**config.mk**
```make
export PLATFORM = ihp-sg13g2
export DESIGN_NAME = conv_mac_accumulator_flat
export DESIGN_NICKNAME = d
export VERILOG_FILES = /design/src/rtl/cnn_acc_pkg.sv /design/src/rtl/conv_mac_accumulator_if.sv /design/src/rtl/conv_mac_accumulator_requant_sat.sv /design/src/rtl/conv_mac_accumulator.sv /design/src/flat_wrapper.sv
export SDC_FILE = /design/constraint.sdc
export NUM_CORES = 1
export LEC_CHECK = 0
export ABC_AREA = 1
export CORE_MARGIN = 24
export CORE_UTILIZATION = 57
export DETAILED_ROUTE_END_ITERATION = 7
export DONT_BUFFER_PORTS = 1
export PLACE_DENSITY = 0.8
export SETUP_SLACK_MARGIN = 0.1
export SYNTH_ARGS = -nofsm -noshare
export SYNTH_HDL_FRONTEND = slang
export SYNTH_SLANG_ARGS = --single-unit
```
**constraint.sdc**
```tcl
create_clock -name clk -period 6.8 [get_ports clk]
set_clock_uncertainty 0.05 [all_clocks]
set_input_delay 0 -clock clk [delete_from_list [all_inputs] [get_ports clk]]
set_output_delay 0 -clock clk [all_outputs]
set_load 0.005 [all_outputs]
```
**src/rtl/cnn_acc_pkg.sv**
```systemverilog
// Shared types, default widths and the reference requantizer for the conv MAC accumulator.
package cnn_acc_pkg;

  typedef enum logic {
    ACC  = 1'b0,
    HOLD = 1'b1
  } state_t;

  localparam int KERNEL_LEN_DEF = 9;
  localparam int PROD_W_DEF     = 16;
  localparam int ACC_W_DEF      = 24;
  localparam int OUT_W_DEF      = 8;
  localparam int SHIFT_DEF      = 7;

  localparam logic signed [ACC_W_DEF:0] OUT_MAX_DEF = (ACC_W_DEF+1)'(2**(OUT_W_DEF-1) - 1);
  localparam logic signed [ACC_W_DEF:0] OUT_MIN_DEF = (ACC_W_DEF+1)'(-(2**(OUT_W_DEF-1)));

  // Round half up, arithmetic shift and saturate, computed one bit wider than the
  // accumulator so the rounding constant can never overflow.
  function automatic logic signed [OUT_W_DEF-1:0] sat_requant(
    input logic signed [ACC_W_DEF-1:0] x,
    input int unsigned                 shift
  );
    logic signed [ACC_W_DEF:0] xe;
    logic signed [ACC_W_DEF:0] sh;
    xe = $signed({x[ACC_W_DEF-1], x}) + ((ACC_W_DEF+1)'(1) << (shift - 1));
    sh = xe >>> shift;
    if (sh > OUT_MAX_DEF) begin
      return OUT_W_DEF'(OUT_MAX_DEF);
    end else if (sh < OUT_MIN_DEF) begin
      return OUT_W_DEF'(OUT_MIN_DEF);
    end
    return OUT_W_DEF'(sh);
  endfunction

endpackage

```
**src/rtl/conv_mac_accumulator_if.sv**
```systemverilog
// Product-in / activation-out stream bundle for conv_mac_accumulator.
interface conv_mac_accumulator_if
  import cnn_acc_pkg::*;
#(
  parameter int PROD_W = PROD_W_DEF,
  parameter int ACC_W  = ACC_W_DEF,
  parameter int OUT_W  = OUT_W_DEF
) ();

  logic                     prod_valid;
  logic                     prod_ready;
  logic signed [PROD_W-1:0] prod_data;
  logic                     prod_last;
  logic signed [ACC_W-1:0]  bias;

  logic                     out_valid;
  logic                     out_ready;
  logic signed [OUT_W-1:0]  out_data;
  logic signed [ACC_W-1:0]  out_sum;
  logic                     err_len;

  // Upstream multiplier array plus downstream activation buffer.
  modport master (
    output prod_valid, prod_data, prod_last, bias, out_ready,
    input  prod_ready, out_valid, out_data, out_sum, err_len
  );

  modport slave (
    input  prod_valid, prod_data, prod_last, bias, out_ready,
    output prod_ready, out_valid, out_data, out_sum, err_len
  );

endinterface

```
**src/rtl/conv_mac_accumulator_requant_sat.sv**
```systemverilog
// Combinational requantizer: round half up, arithmetic right shift, saturate,
// optional ReLU when CONV_MAC_ACCUMULATOR_RELU_EN is defined.
module requant_sat
  import cnn_acc_pkg::*;
#(
  parameter int ACC_W = ACC_W_DEF,
  parameter int OUT_W = OUT_W_DEF,
  parameter int SHIFT = SHIFT_DEF
) (
  input  logic signed [ACC_W-1:0] x,
  output logic signed [OUT_W-1:0] y
);

  logic signed [OUT_W-1:0] y_sat;

  generate
    if (ACC_W == ACC_W_DEF && OUT_W == OUT_W_DEF) begin : g_default
      always_comb begin
        y_sat = sat_requant(x, SHIFT);
      end
    end else begin : g_generic
      localparam logic signed [ACC_W:0] RND     = (ACC_W+1)'(2**(SHIFT-1));
      localparam logic signed [ACC_W:0] SAT_MAX = (ACC_W+1)'(2**(OUT_W-1) - 1);
      localparam logic signed [ACC_W:0] SAT_MIN = (ACC_W+1)'(-(2**(OUT_W-1)));

      logic signed [ACC_W:0] xe;
      logic signed [ACC_W:0] sh;

      always_comb begin
        xe = $signed({x[ACC_W-1], x}) + RND;
        sh = xe >>> SHIFT;
        if (sh > SAT_MAX) begin
          y_sat = OUT_W'(SAT_MAX);
        end else if (sh < SAT_MIN) begin
          y_sat = OUT_W'(SAT_MIN);
        end else begin
          y_sat = OUT_W'(sh);
        end
      end
    end
  endgenerate

`ifdef CONV_MAC_ACCUMULATOR_RELU_EN
  assign y = y_sat[OUT_W-1] ? '0 : y_sat;
`else
  assign y = y_sat;
`endif

endmodule

```
**src/rtl/conv_mac_accumulator.sv**
```systemverilog
// Sums one KERNEL_LEN-tap window of signed products plus bias and emits a requantized
// activation; ReLU on out_data is enabled by CONV_MAC_ACCUMULATOR_RELU_EN.
module conv_mac_accumulator
  import cnn_acc_pkg::*;
#(
  parameter int KERNEL_LEN = KERNEL_LEN_DEF,
  parameter int PROD_W     = PROD_W_DEF,
  parameter int ACC_W      = ACC_W_DEF,
  parameter int OUT_W      = OUT_W_DEF,
  parameter int SHIFT      = SHIFT_DEF
) (
  input logic                   clk,
  input logic                   rst_n,
  conv_mac_accumulator_if.slave bus
);

  localparam int               CNT_W    = (KERNEL_LEN > 1) ? $clog2(KERNEL_LEN) : 1;
  localparam logic [CNT_W-1:0] LAST_CNT = CNT_W'(KERNEL_LEN - 1);

  state_t                  state;
  state_t                  state_nxt;
  logic [CNT_W-1:0]        count;
  logic signed [ACC_W-1:0] acc;
  logic signed [ACC_W-1:0] acc_base;
  logic signed [ACC_W-1:0] acc_nxt;
  logic signed [OUT_W-1:0] quant_nxt;
  logic signed [OUT_W-1:0] out_data_q;
  logic signed [ACC_W-1:0] out_sum_q;
  logic                    err_len_q;
  logic                    ready_st;
  logic                    valid_st;
  logic                    accept;
  logic                    at_last;
  logic                    win_end;
  logic                    len_err;

  assign accept  = bus.prod_valid & bus.prod_ready;
  assign at_last = (count == LAST_CNT);
  assign win_end = accept & (at_last | bus.prod_last);
  // A window closed by the counter without prod_last, or by prod_last early, is a mismatch.
  assign len_err = win_end & (at_last ^ bus.prod_last);

  // The first beat of a window seeds the sum with the bias instead of the stale total.
  assign acc_base = (count == '0) ? bus.bias : acc;
  assign acc_nxt  = acc_base + ACC_W'(bus.prod_data);

  requant_sat #(
    .ACC_W (ACC_W),
    .OUT_W (OUT_W),
    .SHIFT (SHIFT)
  ) u_requant (
    .x (acc_nxt),
    .y (quant_nxt)
  );

  // NOTE: every variable gets a default before the case so no latch is inferred.
  always_comb begin
    state_nxt = state;
    ready_st  = 1'b0;
    valid_st  = 1'b0;
    unique case (state)
      ACC: begin
        ready_st = 1'b1;
        if (win_end) begin
          state_nxt = HOLD;
        end
      end
      HOLD: begin
        valid_st = 1'b1;
        if (bus.out_ready) begin
          state_nxt = ACC;
        end
      end
      default: state_nxt = ACC;
    endcase
  end

  // NOTE: sequential state uses non-blocking assignments so all registers update together.
  always_ff @(posedge clk or negedge rst_n) begin
    if (!rst_n) begin
      state      <= ACC;
      count      <= '0;
      // NOTE: acc is reset even though count==0 masks it, so a partial sum never survives reset.
      acc        <= '0;
      out_data_q <= '0;
      out_sum_q  <= '0;
      err_len_q  <= 1'b0;
    end else begin
      state     <= state_nxt;
      err_len_q <= len_err;
      if (accept) begin
        acc   <= acc_nxt;
        count <= win_end ? '0 : count + 1'b1;
      end
      if (win_end) begin
        out_sum_q  <= acc_nxt;
        out_data_q <= quant_nxt;
      end
    end
  end

  assign bus.prod_ready = ready_st & rst_n;
  assign bus.out_valid  = valid_st;
  assign bus.out_data   = out_data_q;
  assign bus.out_sum    = out_sum_q;
  assign bus.err_len    = err_len_q;

endmodule

```
**src/flat_wrapper.sv**
```systemverilog
// flat-port wrapper written by rule: the top's interface ports become plain ports
module conv_mac_accumulator_flat import cnn_acc_pkg::*;
#(
  parameter int KERNEL_LEN = KERNEL_LEN_DEF,
  parameter int PROD_W     = PROD_W_DEF,
  parameter int ACC_W      = ACC_W_DEF,
  parameter int OUT_W      = OUT_W_DEF,
  parameter int SHIFT      = SHIFT_DEF
)
  (clk, rst_n, bus_prod_valid, bus_prod_data, bus_prod_last, bus_bias, bus_out_ready, bus_prod_ready, bus_out_valid, bus_out_data, bus_out_sum, bus_err_len);
  conv_mac_accumulator_if #(.PROD_W(PROD_W), .ACC_W(ACC_W), .OUT_W(OUT_W)) bus_i ();
  input logic clk;
  input logic rst_n;
  input wire logic [$bits(bus_i.prod_valid)-1:0] bus_prod_valid;
  input wire logic [$bits(bus_i.prod_data)-1:0] bus_prod_data;
  input wire logic [$bits(bus_i.prod_last)-1:0] bus_prod_last;
  input wire logic [$bits(bus_i.bias)-1:0] bus_bias;
  input wire logic [$bits(bus_i.out_ready)-1:0] bus_out_ready;
  output wire logic [$bits(bus_i.prod_ready)-1:0] bus_prod_ready;
  output wire logic [$bits(bus_i.out_valid)-1:0] bus_out_valid;
  output wire logic [$bits(bus_i.out_data)-1:0] bus_out_data;
  output wire logic [$bits(bus_i.out_sum)-1:0] bus_out_sum;
  output wire logic [$bits(bus_i.err_len)-1:0] bus_err_len;
  assign bus_i.prod_valid = bus_prod_valid;
  assign bus_i.prod_data = bus_prod_data;
  assign bus_i.prod_last = bus_prod_last;
  assign bus_i.bias = bus_bias;
  assign bus_i.out_ready = bus_out_ready;
  assign bus_prod_ready = bus_i.prod_ready;
  assign bus_out_valid = bus_i.out_valid;
  assign bus_out_data = bus_i.out_data;
  assign bus_out_sum = bus_i.out_sum;
  assign bus_err_len = bus_i.err_len;
  conv_mac_accumulator #(.KERNEL_LEN(KERNEL_LEN), .PROD_W(PROD_W), .ACC_W(ACC_W), .OUT_W(OUT_W), .SHIFT(SHIFT)) u_core (.clk(clk), .rst_n(rst_n), .bus(bus_i));
endmodule
```
==> flow_summary.json, run 1 <==
{
  "synth_nets": 567,
  "nFillCells": 582,
  "die_w_um": 159,
  "drive_above_1_share_pct": 9.23,
  "r2r-end": "u_core.bus.out_data[2]",
  "multi_input_area_sq_mm": 0.00370,
  "power_density_mw_per_mm2": 233,
  "seq_area_sq_mm": 0.00304,
  "drt-total-wl_um": 14600,
  "startpoint": "u_core.count[3]",
  "grt_pass1_vias": 3505,
  "drt_iter0_markers": 157,
  "initial_core_util_pct": 60.1,
  "fp.coreArea_sq_mm": 0.0118,
  "crit_required_ps": 6960,
  "ctsHtreeMaxLevel": 4,
  "min_period_ps": 3340,
  "netlist_instances": 522,
  "maxCapViolCount": 0,
  "finalMaxSlewViolations": 0,
  "yosys_most_used_dff": "dfrbpq_1",
  "die_h_um": 159,
  "path_class": "reg -> reg",
  "cp_slowest_cell": "dlygate4sd3_1",
  "portBuffers": 0,
  "cp_max_fo": 8,
  "cp.arrival_ps": 3500,
  "track_usage_pct": 7.68,
  "syn_avg_cell_area_sq_um": 13.6,
  "n_tap_cell": 0,
  "clockBufferDepth": 2,
  "yosysSeqAreaShare_pct": 42.9,
  "ys_ff_latch": 62,
  "clock_latency_ps": 330,
  "routed-wl-metal4_um": 255,
  "finalSetupViolCount": 0,
  "min_to": "u_core.acc[6]",
  "whs_path_depth": 4,
  "r2r_start": "u_core.count[3]",
  "cp-start-kind": "flop",
  "clk_pin_slew_ps": 30,
  "antenna_left": 0,
  "ys_types": 26,
  "syn_area_sq_mm": 0.00709,
  "fin_crit_sh_pct": 49.2,
  "drv_fanout": 1,
  "cts_num_sinks": 62,
  "gr-total-overflow": 0,
  "yosys_warnings": 1,
  "boundaryPins": 80,
  "gp_congestion": 0.560,
  "reg2regPathDepth": 30,
  "rsz0062_at_grt": "no",
  "tightestPinTransition_ps": 269,
  "firstDrtPassIters": 5,
  "cp-end-kind": "flop",
  "path_buf_inv": 1,
  "row_count": 28,
  "vias": 3419,
  "cts_tree": "built",
  "final_common_cell": "nor2_1",
  "path_delay_family": "simple AND/OR/NAND/NOR gates",
  "min_from": "bus_prod_data[6]",
  "setup_tns_ps": 0,
  "cts_resized": 0,
  "r2r_slack_ps": 3460,
  "peakVddDrop_v": 0.00342,
  "hp-class": "in -> reg",
  "hpwl_um": 10900,
  "dieArea_sq_mm": 0.0254,
  "leakage_nw": 294,
  "hold_viol": 0,
  "path_common_cell": "nand2_2",
  "drc_errors": 0,
  "grt_max_degree": 63,
  "vias_per_cell": 5.96,
  "finalHoldWorstSlack_ps": 27.9,
  "antenna_cells": 0,
  "cp_slowest_stage_delay_ps": 420,
  "antenna_found_initial": 0,
  "violations": "fanout limit",
  "ctsRootBufferMaster": "buf_4",
  "grt_pass1_wl_um": 22400,
  "status": "complete, but fails checks",
  "final_nets": 619,
  "final_cell_mix": "nor2_1 (87), nand2_1 (73), a21oi_1 (64), dfrbpq_1 (62), inv_1 (38)",
  "drt-metal2-wl_um": 7400,
  "wl_metal3_um": 6900,
  "cts_buffers": 17,
  "max_freq_ghz": 0.299,
  "area_delta_synth_final_pct": 11.0,
  "wire_per_inst_um": 25.4,
  "relSlewSlack_pct": 89.3
}
-- synth_stat cells, types with 2 or more instances --
| cell type | instances | area share, % |
|---|---|---|
| nand3_1 | 23 | 2.9 |
| nor2b_2 | 2 | 0.36 |
| inv_1 | 36 | 2.8 |
| buf_2 | 2 | 0.26 |
| a21oi_1 | 64 | 8.2 |
| nor2_2 | 7 | 1.1 |
| nand4_1 | 3 | 0.46 |
| nor2_1 | 87 | 8.9 |
| and2_1 | 2 | 0.26 |
| nand2b_2 | 5 | 1.0 |
| nand2_1 | 73 | 7.5 |
| o21ai_1 | 28 | 3.6 |
| nor2b_1 | 10 | 1.3 |
| nand2b_1 | 32 | 4.1 |
| xnor2_1 | 24 | 4.9 |
| nor3_1 | 8 | 1.0 |
| nand3b_1 | 2 | 0.36 |
| dfrbpq_1 | 62 | 43 |
| xor2_1 | 11 | 2.3 |
| nand2_2 | 21 | 3.2 |
| buf_1 | 15 | 1.5 |
-- metal layers --
metal | GRT usage [%] | vias up | share of wire, %
Metal5 | 0 | - | 0
Metal4 | 0 | 0 | 1.8
Metal3 | 12.8 | 59 | 47
Metal2 | 18.5 | 1534 | 51
Metal1 | - | 1826 | -
-- what timing repair did --
item	in CTS	in global routing
hold endpoints to repair	99	0
hold buffers	17	0
setup buffers	0	0
-- worst min-delay path: cells and delay by family --
family / cells / cell delay (ps)
xor+xnor: 1 / 160
compound gates: 1 / 90
simple gates: 2 / 130
-- sequential cells by signal, indices dropped and copies added (netlist names) --
register / flops
u_core.bus.err_len: 1
u_core.count: 4
u_core.state: 1
u_core.bus.out_data: 8
u_core.bus.out_sum: 24
u_core.acc: 24
-- cell families (layout without fill, tap and decap cells) --
kind of cell           Yosys count  in the layout  share of synthesized area (%)
flip-flops                      62             62                           42.9
XOR/XNOR                        35             35                           7.17
buffers and inverters           54            106                           4.89
AND/OR/NAND/NOR                276            276                           32.7
multiplexers                     1              1                          0.256
AO/OA/AOI/OAI                   94             94                           12.2
-- power by group --
part           switching (W)  internal, W
Sequential         0.0000743     0.000706
Clock               0.000105     0.000178
Combinational       0.000461     0.000305
Total               0.000640      0.00119
-- cell type report --
| type | instances | share of cell area (%) |
|---|---|---|
| inverters | 36 | 2.49 |
| multi-input cells | 406 | 47.1 |
| clock buffers | 17 | 4.98 |
| flip-flops and latches | 62 | 38.6 |
| repair buffers | 51 | 6.67 |
| clock inverters | 2 | 0.138 |
-- per-stage QoR --
| step | util [%] | worst slack [ps] | instance area, sq um | total power, W | std cells |
|---|---|---|---|---|---|
| after floorplan | - | 4110 | 7090 | 0.00136 | 522 |
| after global placement | 60.3 | 3800 | 7110 | 0.00149 | 528 |
| after detailed placement | 60.3 | 3620 | 7110 | 0.00152 | 528 |
| after CTS | 66.1 | 3520 | 7790 | 0.00183 | 564 |
| after global routing | 66.7 | 3110 | 7860 | 0.00196 | 574 |
| final | 66.7 | 3460 | 7860 | 0.00183 | 574 |
-- worst max-delay path by stage --
| stage | end | slack, ps | cells after the start |
|---|---|---|---|
| floorplan | u_core.bus.out_data[0] | 4110 | 32 |
| global placement | u_core.bus.out_data[3] | 3800 | 32 |
| detailed placement | u_core.bus.out_data[2] | 3620 | 31 |
| CTS | u_core.bus.out_data[2] | 3520 | 27 |
| global route | u_core.bus.out_data[2] | 3110 | 28 |
| finish | u_core.bus.out_data[2] | 3460 | 30 |
Power figures use the tool's default switching activity.
==> run 2: changes to the inputs <==
==> constraint.sdc (replaced) <==
create_clock -name clk -period 3.2 [get_ports clk]
set_clock_uncertainty 0.05 [all_clocks]
set_input_delay 0 -clock clk [delete_from_list [all_inputs] [get_ports clk]]
set_output_delay 0 -clock clk [all_outputs]
set_load 0.005 [all_outputs]
==> flow_summary.json, run 2 (synthesis results as in run 1) <==
{
  "portBuffers": 0,
  "wire_per_inst_um": 24.9,
  "die_h_um": 159,
  "cp_max_fo": 8,
  "drc_errors": 0,
  "tightestPinTransition_ps": 253,
  "status": "complete, but fails checks",
  "multi_input_area_sq_mm": 0.00376,
  "drt_iter0_markers": 281,
  "grt_max_degree": 63,
  "fin_crit_sh_pct": 95.9,
  "leakage_nw": 269,
  "ctsRootBufferMaster": "buf_4",
  "clockBufferDepth": 2,
  "comb_power_share_pct": 46.0,
  "row_count": 28,
  "clk_pin_slew_ps": 30,
  "drt-total-wl_um": 15400,
  "fp.coreArea_sq_mm": 0.0118,
  "crit_required_ps": 3350,
  "boundaryPins": 80,
  "pwr-share-clk_pct": 14.3,
  "hold_viol": 0,
  "gp_congestion": 0.560,
  "maxCapViolCount": 0,
  "p_sw_share_pct": 35.7,
  "finalSetupViolCount": 0,
  "path_class": "reg -> reg",
  "die_w_um": 159,
  "vias": 3752,
  "hp-class": "in -> reg",
  "cp-start-kind": "flop",
  "firstDrtPassIters": 4,
  "gr-total-overflow": 0,
  "min_period_ps": 3070,
  "drv_fanout": 1,
  "finalMaxSlewViolations": 0,
  "nFillCells": 583,
  "grt_pass1_wl_um": 22800,
  "final_nets": 665,
  "intPower_w": 0.00268,
  "p_total_w": 0.00418,
  "violations": "fanout limit",
  "ctsHtreeMaxLevel": 4,
  "area_delta_synth_final_pct": 16.8,
  "cp-end-kind": "flop",
  "rsz0062_at_grt": "yes",
  "power_density_mw_per_mm2": 505,
  "peakVddDrop_v": 0.00521,
  "initial_core_util_pct": 60.1,
  "hpwl_um": 10900,
  "final_cell_mix": "nor2_1 (85), buf_1 (78), a21oi_1 (63), nand2_1 (61), dfrbpq_1 (59)",
  "dp.cells": 529,
  "n_tap_cell": 0,
  "cts_num_sinks": 62,
  "clock_latency_ps": 330,
  "p_seq_share_pct": 39.7,
  "track_usage_pct": 7.86,
  "cts_tree": "built",
  "antenna_cells": 0,
  "final_common_cell": "nor2_1",
  "antenna_found_initial": 0,
  "antenna_left": 0,
  "cp.arrival_ps": 3220,
  "drive_above_1_share_pct": 12.7,
  "cts_buffers": 17,
  "relSlewSlack_pct": 89.9,
  "max_freq_ghz": 0.326,
  "vias_per_cell": 6.05,
  "seq_area_sq_mm": 0.00304,
  "grt_pass1_vias": 3575,
  "p_sw_w": 0.00149,
  "dieArea_sq_mm": 0.0254,
  "fin_util_pct": 70.2,
  "stdcell_count": 620
}
[run 2: changes by cell type in the layout (fill, tap and decap cells not counted), sizes merged]
| cell | before | now |
|---|---|---|
| buf | 51 | 98 |
| dlygate4sd3 | 17 | 16 |
[run 2: power by group through the flow]
stage                     sequential [W]  clock, W  combinational (W)
after floorplan                  0.00160         0            0.00129
after global placement           0.00167         0            0.00151
after detailed placement         0.00167         0            0.00157
after CTS                        0.00167  0.000608            0.00165
after global routing             0.00170  0.000645            0.00214
final                            0.00166  0.000596            0.00192
[run 2: repair_timing]
item,CTS,global route
resized for setup,1,24
setup buffers,4,42
pin swaps,4,13
hold endpoints to repair,93,0
setup endpoints to repair,7,11
hold buffers,16,0
[run 2: worst max-delay path, cell delays in order, from the launching register on]
cell,delay (ps)
dfrbpq_2,190
nor2_2,100
nand2_2,120
buf_1,110
buf_1,140
o21ai_1,180
xnor2_1,150
nand2_2,60
nand3_1,100
nand3_1,80
nand2_2,80
a21oi_2,80
xor2_1,200
nand3b_1,180
nor2_2,110
nand2b_2,80
nor2_2,90
nand2b_2,80
nand2_1,50
nand2_1,60
nor3_2,90
nand2_2,90
nor2_2,70
nand3_1,90
nand3_1,60
buf_4,120
nand2_2,50
a21oi_1,80
[run 2: stage by stage]
| step | area (sq um) | setup TNS [ps] | setup slack, ps | hold WS, ps |
|---|---|---|---|---|
| 2_1_floorplan | 7090 | 0 | 513 | 17.4 |
| 3_3_place_gp | 7120 | 0 | 225 | 29.1 |
| 3_5_place_dp | 7120 | 0 | 34.9 | 29.5 |
| 4_1_cts | 7820 | 0 | 115 | 2.13 |
| 5_1_grt | 8270 | -1220 | -183 | 18.3 |
| 6_report | 8270 | 0 | 132 | 9.19 |
[run 2: final timing paths]
kind | endpoint | slack (ps) | from | cells after the start
max in group asynchronous | u_core.acc[3] | 2270 | rst_n | 4
min | u_core.bus.out_sum[21] | 9 | bus_prod_data[15] | 5
max reg2reg | u_core.bus.out_data[3] | 130 | u_core.count[1] | 27
min in group asynchronous | u_core.bus.out_sum[16] | 250 | rst_n | 2
max | u_core.bus.out_data[3] | 130 | u_core.count[1] | 27
min reg2reg | u_core.acc[7] | 250 | u_core.acc[7] | 2
[run 2: layer usage]
layer	part of all wire, %	routed length (um)	vias to the layer above	GRT usage (%)
Metal5	0	0	-	0
Metal4	4.2	644	0	0
Metal3	45	7020	125	12.9
Metal2	50	7790	1704	19.2
Metal1	-	-	1923	-
[run 2: area by class of cell]
class,count,area share [%]
multi-input combinational,406,45.5
sequential,62,36.8
timing repair buffer,97,10.4
clock buffer,17,4.74
inverter,36,2.46
clock inverter,2,0.132
==> run 3: changes to the inputs <==
--- a/config.mk
+++ b/config.mk
@@ -11,6 +11,7 @@
 export DETAILED_ROUTE_END_ITERATION = 7
 export DONT_BUFFER_PORTS = 1
 export PLACE_DENSITY = 0.8
+export REMOVE_ABC_BUFFERS = 1
 export SETUP_SLACK_MARGIN = 0.1
 export SYNTH_ARGS = -nofsm -noshare
 export SYNTH_HDL_FRONTEND = slang
==> flow_summary.json, run 3 (synthesis results as in run 1) <==
{
  "power_density_mw_per_mm2": 510,
  "hpwl_um": 10800,
  "stdcell_count": 624,
  "clock_latency_ps": 330,
  "hp-class": "in -> reg",
  "dp.cells": 527,
  "grt_max_degree": 63,
  "area_delta_synth_final_pct": 17.7,
  "die_w_um": 159,
  "grt_pass1_vias": 3476,
  "violations": "fanout limit",
  "fin_util_pct": 70.8,
  "initial_core_util_pct": 60.1,
  "wire_per_inst_um": 25.2,
  "cp_max_fo": 7,
  "track_usage_pct": 7.77,
  "drt_iter0_markers": 296,
  "path_delay_family": "simple AND/OR/NAND/NOR gates",
  "cts_num_sinks": 62,
  "row_count": 28,
  "vias": 3792,
  "finalMaxSlewViolations": 0,
  "antenna_cells": 0,
  "seq_area_sq_mm": 0.00304,
  "grt_pass1_wl_um": 22600,
  "tightestPinTransition_ps": 260,
  "status": "complete, but fails checks",
  "cts_tree": "built",
  "peakVddDrop_v": 0.00611,
  "cp-end-kind": "flop",
  "maxCapViolCount": 0,
  "gp_congestion": 0.505,
  "cp.arrival_ps": 3110,
  "drt-total-wl_um": 15700,
  "drv_fanout": 1,
  "nFillCells": 533,
  "ctsHtreeMaxLevel": 4,
  "cts_buffers": 17,
  "clockBufferDepth": 2,
  "final_common_cell": "nor2_1",
  "drc_errors": 0,
  "ctsRootBufferMaster": "buf_4",
  "setup_tns_ps": 0,
  "antenna_left": 0,
  "dieArea_sq_mm": 0.0254,
  "firstDrtPassIters": 4,
  "vias_per_cell": 6.08,
  "gr-total-overflow": 0,
  "antenna_found_initial": 0,
  "max_freq_ghz": 0.338,
  "n_tap_cell": 0,
  "relSlewSlack_pct": 89.6,
  "crit_required_ps": 3350,
  "final_cell_mix": "nor2_1 (85), buf_1 (82), dfrbpq_1 (59), nand2_1 (58), a21oi_1 (57)",
  "portBuffers": 0,
  "fin_crit_sh_pct": 92.4,
  "hold_viol": 0,
  "p_total_w": 0.00425,
  "drive_above_1_share_pct": 14.1,
  "fp.coreArea_sq_mm": 0.0118,
  "min_period_ps": 2960,
  "boundaryPins": 80,
  "multi_input_area_sq_mm": 0.00381,
  "die_h_um": 159,
  "cp_slowest_cell": "dfrbpq_2",
  "cp-start-kind": "flop",
  "path_class": "reg -> reg",
  "finalHoldWorstSlack_ps": 13.3,
  "path_common_cell": "nand2_2",
  "clk_pin_slew_ps": 30,
  "leakage_nw": 276,
  "cp_slowest_stage_delay_ps": 190,
  "path_buf_inv": 2,
  "finalSetupViolCount": 0,
  "final_nets": 669
}
run 3: changes by cell type in the layout (fill, tap and decap cells not counted):
| cell | before | now |
|---|---|---|
| nand2_1 | 61 | 58 |
| inv_2 | 4 | 3 |
| inv_1 | 34 | 35 |
| dlygate4sd3_1 | 16 | 15 |
| a21oi_1 | 63 | 57 |
| buf_1 | 78 | 82 |
| nand2_2 | 33 | 36 |
| buf_4 | 2 | 3 |
| a21oi_2 | 2 | 8 |
run 3: worst register-to-register path, delay by kind of cell (launching register included):
family	cells	stage delay [ps]
and+or+nand+nor	29	2010
buffers and inverters	2	230
DFF	1	190
xor gates and xnor gates	1	180
AOI/OAI and AO/OA	2	170
run 3: final timing paths:
kind / start / endpoint / slack [ps] / depth (start not counted)
worst max-delay path: u_core.count[2] / u_core.bus.out_data[1] / 240 / 34
worst min-delay path: bus_bias[23] / u_core.acc[23] / 10 / 6
worst max register to register: u_core.count[2] / u_core.bus.out_data[1] / 240 / 34
worst min register to register: u_core.acc[7] / u_core.acc[7] / 250 / 2
max in group asynchronous: rst_n / u_core.count[1] / 2170 / 4
min in group asynchronous: rst_n / u_core.count[2] / 360 / 2
run 3: stage by stage:
stage	cell area, sq um	setup WS (ps)
6_report	8340	243
2_1_floorplan	6930	196
5_1_grt	8340	-28.3
4_1_cts	7770	110
3_5_place_dp	7100	85.5
3_3_place_gp	7100	273
run 3: repair_timing:
item / in CTS / in global routing
pin swaps: 1 / 28
hold buffers: 15 / 0
setup buffers: 2 / 50
gates resized for setup: 1 / 33
hold endpoints to repair: 93 / 0
setup endpoints to repair: 7 / 10
run 3: layout make-up:
cell class | instances | share of cell area, %
inverter | 36 | 2.41
timing repair buffer | 101 | 10.6
clock buffer | 17 | 4.70
clock inverter | 2 | 0.130
sequential | 62 | 36.5
multi-input combinational | 406 | 45.7
run 3: where the power goes:
group / total [W] / switching, W / internal [W]
Clock: 0.000600 / 0.000222 / 0.000378
Sequential: 0.00165 / 0.000148 / 0.00150
Combinational: 0.00200 / 0.00116 / 0.000841
run 3: routing by layer:
metal	part of all wire, %	global-route usage (%)	vias up	routed length, um
Metal4	5.8	0	6	911
Metal2	51	19.5	1731	7990
Metal5	0.38	0	-	60
Metal3	43	12.3	132	6750
Metal1	-	-	1923	-
